### src/rtl/fetch_unit_if.sv
// -----------------------------------------------------------------------------
// fetch_unit_if
// Bus bundle between the control state machine / memory side and the
// instruction-fetch datapath.
//
// Parameters
//   AW : address width (PC, operand field, memory address)
//   DW : data bus width (instruction is 2*DW wide)
//
// Signals
//   data     : memory/bus read data              (controller -> fetch unit)
//   load_ir  : capture current instruction byte  (controller -> fetch unit)
//   inc_pc   : PC += 1                           (controller -> fetch unit)
//   load_pc  : PC <= operand address             (controller -> fetch unit)
//   halt     : latch halted state                (controller -> fetch unit)
//   fetch    : 1 = address from PC, 0 = from IR  (controller -> fetch unit)
//   opcode   : IR[15:13]                         (fetch unit -> controller)
//   ir_addr  : IR[12:0] operand address          (fetch unit -> controller)
//   pc_addr  : current PC                        (fetch unit -> controller)
//   addr     : memory address                    (fetch unit -> memory)
//   ir_valid : full instruction held in IR       (fetch unit -> controller)
//   halted   : sticky halt status                (fetch unit -> controller)
//   pc_fault : PC overflow flag                  (fetch unit -> controller)
//
// Modports
//   master : controller / memory side
//   slave  : fetch_unit
// -----------------------------------------------------------------------------
interface fetch_unit_if #(
   parameter int AW = 13,
   parameter int DW = 8
);
   logic [DW-1:0] data;
   logic          load_ir;
   logic          inc_pc;
   logic          load_pc;
   logic          halt;
   logic          fetch;
   logic [2:0]    opcode;
   logic [AW-1:0] ir_addr;
   logic [AW-1:0] pc_addr;
   logic [AW-1:0] addr;
   logic          ir_valid;
   logic          halted;
   logic          pc_fault;

   modport master (
      output data, load_ir, inc_pc, load_pc, halt, fetch,
      input  opcode, ir_addr, pc_addr, addr, ir_valid, halted, pc_fault
   );

   modport slave (
      input  data, load_ir, inc_pc, load_pc, halt, fetch,
      output opcode, ir_addr, pc_addr, addr, ir_valid, halted, pc_fault
   );
endinterface

### src/rtl/fetch_unit.sv
// -----------------------------------------------------------------------------
// fetch_unit
// Instruction-fetch datapath for the 8-bit-bus RISC CPU. Assembles the 16-bit
// instruction from two bus bytes (high byte first), keeps the program counter,
// and drives the memory address mux (PC side during fetch, operand field of IR
// otherwise). All state updates on the rising edge of clk_ctrl; the controller
// moves its strobes on the falling edge.
//
// Ports
//   clk_ctrl : control clock
//   rst_n    : asynchronous active-low reset
//   bus      : fetch_unit_if.slave (strobes/data in, decodes/address out)
//
// Optional feature (compile-time macro PC_WRAP_FAULT_EN)
//   defined   : an inc_pc at the top PC value sets sticky pc_fault, holds PC
//               and halts; a byte-fetch address pc+byte_sel that overflows
//               sets pc_fault on a load_ir edge without halting.
//   undefined : PC wraps silently, pc_fault is constant 0.
// -----------------------------------------------------------------------------
module fetch_unit #(
   parameter int AW = 13,
   parameter int DW = 8
) (
   input  logic         clk_ctrl,
   input  logic         rst_n,
   fetch_unit_if.slave  bus
);
   localparam int IW = 2 * DW;

   logic [IW-1:0] ir;
   logic [AW-1:0] pc;
   logic          byte_sel;   // 0 = next load_ir is the high byte
   logic          ir_valid;
   logic          halted;
   logic          pc_fault;

   // strobes only count while the unit is running
   logic          run;
   logic          wrap_halt;  // inc_pc at top of PC range traps instead of wrapping
   logic          fetch_ovf;  // byte address pc+byte_sel rolls past the top

   assign run = !halted;

`ifdef PC_WRAP_FAULT_EN
   logic pc_max;
   assign pc_max    = (pc == {AW{1'b1}});
   // load_pc outranks inc_pc, so a JUMP at the top address is not a fault
   assign wrap_halt = bus.inc_pc && !bus.load_pc && pc_max;
   assign fetch_ovf = bus.load_ir && byte_sel && pc_max;
`else
   assign wrap_halt = 1'b0;
   assign fetch_ovf = 1'b0;
`endif

   // ---------------------------------------------------------------------------
   // Instruction register byte assembly
   // ---------------------------------------------------------------------------
   always_ff @(posedge clk_ctrl or negedge rst_n) begin
      if (!rst_n) begin
         ir       <= '0;
         byte_sel <= 1'b0;
         ir_valid <= 1'b0;
      end else if (run && bus.load_ir) begin
         if (!byte_sel) begin
            ir[IW-1:DW] <= bus.data;
            byte_sel    <= 1'b1;
            ir_valid    <= 1'b0;
         end else begin
            ir[DW-1:0]  <= bus.data;
            byte_sel    <= 1'b0;
            ir_valid    <= 1'b1;
         end
      end
   end

   // ---------------------------------------------------------------------------
   // Program counter and halt latch
   // halt wins over everything, then load_pc, then inc_pc. load_pc uses the
   // operand field present before this edge, so a same-edge IR capture does
   // not leak into the jump target.
   // ---------------------------------------------------------------------------
   always_ff @(posedge clk_ctrl or negedge rst_n) begin
      if (!rst_n) begin
         pc     <= '0;
         halted <= 1'b0;
      end else if (run) begin
         if (bus.halt) begin
            halted <= 1'b1;
         end else if (bus.load_pc) begin
            pc <= ir[AW-1:0];
         end else if (bus.inc_pc) begin
            if (wrap_halt)
               halted <= 1'b1;
            else
               pc <= pc + {{(AW-1){1'b0}}, 1'b1};
         end
      end
   end

   // ---------------------------------------------------------------------------
   // Overflow flag
   // ---------------------------------------------------------------------------
`ifdef PC_WRAP_FAULT_EN
   always_ff @(posedge clk_ctrl or negedge rst_n) begin
      if (!rst_n)
         pc_fault <= 1'b0;
      else if (run && ((!bus.halt && wrap_halt) || fetch_ovf))
         pc_fault <= 1'b1;
   end
`else
   assign pc_fault = 1'b0;
`endif

   // ---------------------------------------------------------------------------
   // Outputs
   // ---------------------------------------------------------------------------
   assign bus.opcode   = ir[IW-1 -: 3];
   assign bus.ir_addr  = ir[AW-1:0];
   assign bus.pc_addr  = pc;
   assign bus.ir_valid = ir_valid;
   assign bus.halted   = halted;
   assign bus.pc_fault = pc_fault;

   // low byte lives at pc+1 while the increment is still in flight
   assign bus.addr = bus.fetch ? (pc + {{(AW-1){1'b0}}, byte_sel}) : ir[AW-1:0];

endmodule
### src/flat_wrapper.sv
// flat-port wrapper written by rule: the top's interface ports become plain ports
module fetch_unit_flat 
#(
   parameter int AW = 13,
   parameter int DW = 8
)
  (clk_ctrl, rst_n, bus_data, bus_load_ir, bus_inc_pc, bus_load_pc, bus_halt, bus_fetch, bus_opcode, bus_ir_addr, bus_pc_addr, bus_addr, bus_ir_valid, bus_halted, bus_pc_fault);
  fetch_unit_if #(.AW(AW), .DW(DW)) bus_i ();
  input  logic clk_ctrl;
  input  logic rst_n;
  input wire logic [$bits(bus_i.data)-1:0] bus_data;
  input wire logic [$bits(bus_i.load_ir)-1:0] bus_load_ir;
  input wire logic [$bits(bus_i.inc_pc)-1:0] bus_inc_pc;
  input wire logic [$bits(bus_i.load_pc)-1:0] bus_load_pc;
  input wire logic [$bits(bus_i.halt)-1:0] bus_halt;
  input wire logic [$bits(bus_i.fetch)-1:0] bus_fetch;
  output wire logic [$bits(bus_i.opcode)-1:0] bus_opcode;
  output wire logic [$bits(bus_i.ir_addr)-1:0] bus_ir_addr;
  output wire logic [$bits(bus_i.pc_addr)-1:0] bus_pc_addr;
  output wire logic [$bits(bus_i.addr)-1:0] bus_addr;
  output wire logic [$bits(bus_i.ir_valid)-1:0] bus_ir_valid;
  output wire logic [$bits(bus_i.halted)-1:0] bus_halted;
  output wire logic [$bits(bus_i.pc_fault)-1:0] bus_pc_fault;
  assign bus_i.data = bus_data;
  assign bus_i.load_ir = bus_load_ir;
  assign bus_i.inc_pc = bus_inc_pc;
  assign bus_i.load_pc = bus_load_pc;
  assign bus_i.halt = bus_halt;
  assign bus_i.fetch = bus_fetch;
  assign bus_opcode = bus_i.opcode;
  assign bus_ir_addr = bus_i.ir_addr;
  assign bus_pc_addr = bus_i.pc_addr;
  assign bus_addr = bus_i.addr;
  assign bus_ir_valid = bus_i.ir_valid;
  assign bus_halted = bus_i.halted;
  assign bus_pc_fault = bus_i.pc_fault;
  fetch_unit #(.AW(AW), .DW(DW)) u_core (.clk_ctrl(clk_ctrl), .rst_n(rst_n), .bus(bus_i));
endmodule
### config.mk
export PLATFORM = asap7
export DESIGN_NAME = fetch_unit_flat
export DESIGN_NICKNAME = d
export VERILOG_FILES = /design/src/rtl/fetch_unit_if.sv /design/src/rtl/fetch_unit.sv /design/src/flat_wrapper.sv
export SDC_FILE = /design/constraint.sdc
export NUM_CORES = 1
export LEC_CHECK = 0
export ABC_AREA = 1
export BUFFER_PORTS_ARGS = -buffer_cell BUFx2_ASAP7_75t_R
export CORE_MARGIN = 1.2
export CORE_UTILIZATION = 45
export CORNER = BC
export DETAILED_ROUTE_END_ITERATION = 10
export GPL_TIMING_DRIVEN = 0
export HOLD_SLACK_MARGIN = 2.0
export PLACE_DENSITY = 0.72
export SETUP_SLACK_MARGIN = 5.0
export SYNTH_ARGS = -nofsm -noshare
export SYNTH_HDL_FRONTEND = slang
export SYNTH_SLANG_ARGS = --single-unit
### constraint.sdc
# times in ps, capacitances in fF
create_clock -name clk_ctrl -period 230 [get_ports clk_ctrl]
set_input_delay 23 -clock clk_ctrl [delete_from_list [all_inputs] [get_ports clk_ctrl]]
set_output_delay 23 -clock clk_ctrl [all_outputs]
set_load 5 [all_outputs]
==> out/qor.csv, run 1 <==
metric,value,unit
gp_congestion,0.5771,
status,"complete, but fails checks",
synth.largest_area_cell,DFFASRHQNx1,
grt_pass1_vias,2555,
slew_headroom,65.95,%
grt_pass1_wl,1.280,mm
slowest_stage,DFFASRHQNx1,
insertion_delay,37,ps
io_pins,60,
multiInputGateArea,18.09,um2
ys.flop_type,DFFASRHQNx1,
finalNetCount,395,
postLayoutCoreUtil,61.15,%
cp.depth,8,
ctsLongestPathBuffers,2,
startpoint_type,flip-flop,
clk_pin_slew,22,ps
dieHeight,10.94,um
slew_viol_final,0,
synth_top_cell_area_share,36.94,%
syn_area_per_cell,0.1244,um2
post-place-cells,414,
arrival,210,ps
dr.pass1.iters,4,
avgViaCountPerCell,6.111,
synth_warnings,1,
route.detailed.drc,0,
critPathMaxFanout,5,
initial_core_util,46.27,%
hp-class,input port to flip-flop,
drive_above_1_share,36.58,%
netlist_top_cells_count,"INVx1, AO21x1, DFFASRHQNx1, NAND2x1, NOR2x1",
numCtsBuffers,5,
drv_cap,0,
worstMarginPinSlew,108.9,ps
cp_cell_sequence,NOR2x2 -> BUFx6f -> NAND2x2 -> NOR2x2 -> NAND2x1 -> XOR2x2 -> AOI21x1 -> BUFx3,
power.leakage,26.95,nW
antenna_cells,0,
drt_wl_total,788,um
setup_tns,-3.360,ps
max_freq,4295,MHz
grt_start_max_net_pins,33,
worst-setup-path-type,flip-flop to output pin,
drt_iter0_markers,40,
fillers,429,
synthCells,264,
r2r_cells,6,
die-width,10.94,um
synthArstFlopShare,100.0,%
violations,setup timing,
rows,31,
synth_seq_cells,32,
grtUsageTotal,8.296,%
syn-cell-area,32.83,um2
crit_family,simple AND/OR/NAND/NOR gates,
setup_violations,3,
finalHoldViolCount,0,
cts.sink_count,32,
ant_nets,0,
worst_slack,-2.829,ps
critical-path-max-stage-delay,51,ps
overflow,0,
finalCriticalPeriod,232.8,ps
ir_drop,0.002256,V
ys_types,25,
p_per_area,7029,nW/um2
cts_tree,built,
fin_crit_sh,101.2,%
port_buffers,57,
clk_root_buffer_cell,BUFx2,
cpMostUsedCell,NOR2x2,
htree_num_levels,2,
endpoint_kind,output pin,
areaGrowthSynthToFinish,32.15,%
fin_worst_skew,2.998,ps
grt_setup_unrepaired,yes,
synth_most_common_cell,INVx1,
synth_seq_area_share,36.94,%
instances_no_fill,442,
crit_buf_inv,2,
worstPathRequired,207,ps
hpwlAfterDp,600.6,um
seqCellArea,12.13,um2
die_area,119.7,um2
netlist_top_cells_area,"DFFASRHQNx1, AO21x1, NAND2x1",
vias,2701,
routedWlPerCell,1.783,um
core_area,70.96,um2
hold-path-cell-count,4,
[layout by cell type, fill, tap and decap left out, types with 2 or more instances in the layout]
master	instances
NOR2x1	21
AND2x4	2
BUFx3	29
DFFASRHQNx1	32
AOI21x1	11
TIEHIx1	32
NAND2x2	6
AND2x2	7
OAI21x1	15
OA21x2	11
INVx2	5
OAI22x1	5
BUFx2	62
XOR2x2	4
AOI22x1	2
AO21x1	37
NOR2x2	5
NAND2x1	27
INVx1	36
BUFx6f	3
BUFx8	2
AND3x1	19
[final timing paths]
check                                      startpoint                      to  slack [ps]
worst min register to register      u_core.bus.halted       u_core.bus.halted          47
max in group asynchronous                       rst_n           u_core.ir[13]         194
worst max-delay path            u_core.bus.pc_addr[1]            bus_addr[12]          -3
worst max register to register      u_core.bus.halted   u_core.bus.pc_addr[5]          40
worst min-delay path                         bus_halt       u_core.bus.halted           5
min in group asynchronous                       rst_n  u_core.bus.pc_addr[11]          10
[state kept, by name, indices dropped and copies added, names as in the netlist]
register,cells
u_core.bus.pc_addr,13
u_core.bus.halted,1
u_core.byte_sel,1
u_core.bus.ir_valid,1
u_core.ir,16
[worst register-to-register path, stage by stage, from the launching register on]
cell	delay [ps]
DFFASRHQNx1	56
NAND2x2	11
AOI21x1	42
INVx4	16
BUFx6f	20
AO21x1	23
OAI21x1	10
[timing repair]
item                                    CTS  global route
endpoints found under the hold margin     9             0
pin swaps                                 9             3
gates resized for setup                  17             3
endpoints found under the setup margin   11            11
setup buffers                            18             1
gates cloned                              0             0
hold buffers                              2             0
[power by group]
group | switching (W) | leakage [nW] | internal, W
Clock | 0.0000721 | 0.522 | 0.0000683
Combinational | 0.0000290 | 23.1 | 0.0000137
Sequential | 0 | 3.33 | 0.000122
[area by class of cell]
cell class              count  area share (%)
tie cells                  33           3.327
repair buffers             78           14.21
plain buffers              12           2.487
inverters                  42           4.503
clock buffers               7           1.647
well taps                  62           4.167
flip-flops and latches     32           27.96
multi-input cells         176           41.70
[routing by layer]
layer	vias up	GRT usage, %	routed length, um
M1	1046	-	-
M6	0	0	0
M5	0	2.295	30
M4	36	2.579	83
M2	1433	19.18	293
M3	186	16.32	380
M7	-	0	0
[cells by family (layout without fill, tap and decap cells)]
kind of cell,Yosys count,in the layout,synth area share (%)
compound gates,83,83,26.55
other cells,2,33,0.2664
xor+xnor,4,4,1.954
flops,32,32,36.94
simple gates,89,89,25.18
buf+inv,54,139,9.103
[per-stage QoR]
stage	power, W	hold slack, ps	worst slack, ps	instance area [um2]
after global routing	0.0003146	4.312	-10.08	43.39
after global placement	0.0001671	35.57	10.93	40.15
after CTS	0.0003060	5.348	-2.263	43.17
final	0.0003050	5.472	-2.829	43.39
after detailed placement	0.0001673	35.89	11.95	40.15
after floorplan	0.0001524	6.097	36.29	34.19
Note: power is estimated with default switching activity, not from simulation.
==> run 2, diff against run 1 <==
- CTS_BUF_LIST: unset -> BUFx4_ASAP7_75t_R BUFx8_ASAP7_75t_R
- TNS_END_PERCENT: unset -> 30
==> run 2 against run 1 <==
The run still ends with setup timing unresolved. Combinational power barely moved. Non-clock buffer count fell by 1. Count of clock-buffer cells in the layout did not move. Utilization did not move. Flip-flop and latch count did not move. Register-to-register slack barely moved. Sequential share of layout area did not move.
==> out/qor.csv, run 2 (same netlist as run 1, synthesis figures left out) <==
metric,value,unit
grt_setup_unrepaired,yes,
worst-setup-path-type,flip-flop to output pin,
slew_headroom,65.86,%
hp-class,input port to flip-flop,
finalCriticalPeriod,235.3,ps
setup_tns,-12.83,ps
critPathMaxFanout,5,
drive_above_1_share,36.41,%
p_per_area,7589,nW/um2
antenna_cells,0,
finalNetCount,394,
worstPathRequired,207,ps
dr.pass1.iters,3,
drv_cap,0,
avgViaCountPerCell,6.224,
wl_m4,78,um
rows,31,
insertion_delay,41,ps
endpoint_kind,output pin,
wl_m2,299,um
grt_pass1_vias,2540,
clk_pin_slew,16,ps
io_pins,60,
mostFrequentLayoutCell,BUFx2,
route.detailed.drc,0,
power.leakage,26.93,nW
wl_m3,390,um
worstMarginPinSlew,109.2,ps
htree_num_levels,2,
worst_slack,-5.304,ps
finalHoldViolCount,0,
top_register,u_core.ir,
initial_core_util,46.27,%
drt_wl_total,798,um
slew_viol_final,0,
largest_register_ffs,16,
crit_start,u_core.bus.pc_addr[1],
arrival,212,ps
cts.sink_count,32,
drt_iter0_markers,49,
routedWlPerCell,1.810,um
grtUsageTotal,8.273,%
areaGrowthSynthToFinish,32.15,%
max_freq,4250,MHz
total_power,0.0003293,W
fin_crit_sh,102.3,%
clk_root_buffer_cell,BUFx4,
post-place-cells,414,
ctsLongestPathBuffers,2,
overflow,0,
ir_drop,0.002556,V
cts_tree,built,
die-width,10.94,um
grt_start_max_net_pins,33,
port_buffers,57,
die_area,119.7,um2
mostFrequentLayoutCells,"BUFx2, AO21x1, INVx1",
numCtsBuffers,5,
grt_pass1_wl,1.269,mm
finalInstanceArea,43.39,um2
instances_no_fill,441,
reg2reg_setup_slack,41,ps
vias,2745,
r2r_cells,6,
reg2reg_to,u_core.bus.pc_addr[6],
dieHeight,10.94,um
violations,setup timing,
setup_violations,4,
critPathCapture,bus_addr[12],
core_area,70.96,um2
dpl_worst_slack,11.95,ps
fin_worst_skew,2.320,ps
hpwlAfterDp,600.6,um
place_area,40.15,um2
reg2reg_from,u_core.bus.halted,
startpoint_type,flip-flop,
gp_congestion,0.5771,
ant_nets,0,
status,"complete, but fails checks",
-- run 2: area by class of cell --
| class | count | area [um2] |
|---|---|---|
| Sequential cell | 32 | 12.13 |
| Fill cell | 436 | 27.57 |
| Multi-Input combinational cell | 176 | 18.04 |
| Inverter | 42 | 1.954 |
| Timing Repair Buffer | 77 | 6.080 |
| Tap cell | 62 | 1.808 |
| Tie cell | 33 | 1.443 |
| Clock buffer | 7 | 0.8602 |
| Buffer | 12 | 1.079 |
-- run 2: per-stage QoR --
stage | util [%] | hold WS [ps]
2_1_floorplan | - | 6.097
3_3_place_gp | 56.59 | 35.57
3_5_place_dp | 56.59 | 35.89
4_1_cts | 60.35 | 3.684
5_1_grt | 61.15 | 3.079
6_report | 61.15 | 3.528
-- run 2: worst max-delay path, stage by stage (launching register included) --
cell and delay (ps):
DFFASRHQNx1 49, NOR2x2 17, BUFx6f 17, NAND2x2 10, NOR2x2 14, NAND2x1 11, XOR2x2 25, AOI21x1 7
BUFx3 19
-- run 2: worst min-delay path by stage --
stage               cells after the start                end     start
floorplan                               0  u_core.bus.halted     rst_n
global placement                        3  u_core.bus.halted  bus_halt
detailed placement                      3  u_core.bus.halted  bus_halt
CTS                                     4  u_core.bus.halted  bus_halt
global route                            4  u_core.bus.halted  bus_halt
finish                                  4  u_core.bus.halted  bus_halt
-- run 2: per-layer routing --
layer  GRT usage, %  share of wire [%]  vias to the layer above
M6                0                  0                        0
M4            2.679                9.8                       36
M2            19.18                 37                     1483
M1                -                  -                     1044
M7                0                  0                        -
M5            2.158                3.6                        0
M3            16.25                 49                      182
-- run 2: where the power goes --
part	switching, W	internal (W)	leakage (nW)
combinational	0.0000292	0.0000137	22.9
clock	0.0000728	0.0000909	0.685
sequential	0	0.000123	3.33
total	0.000102	0.000227	26.9
-- run 2: repair_timing --
action	in CTS	in global routing
gates resized for setup	14	6
hold buffers	2	0
setup endpoints to repair	11	11
pin swaps	15	7
hold endpoints to repair	10	0
setup buffers	14	4
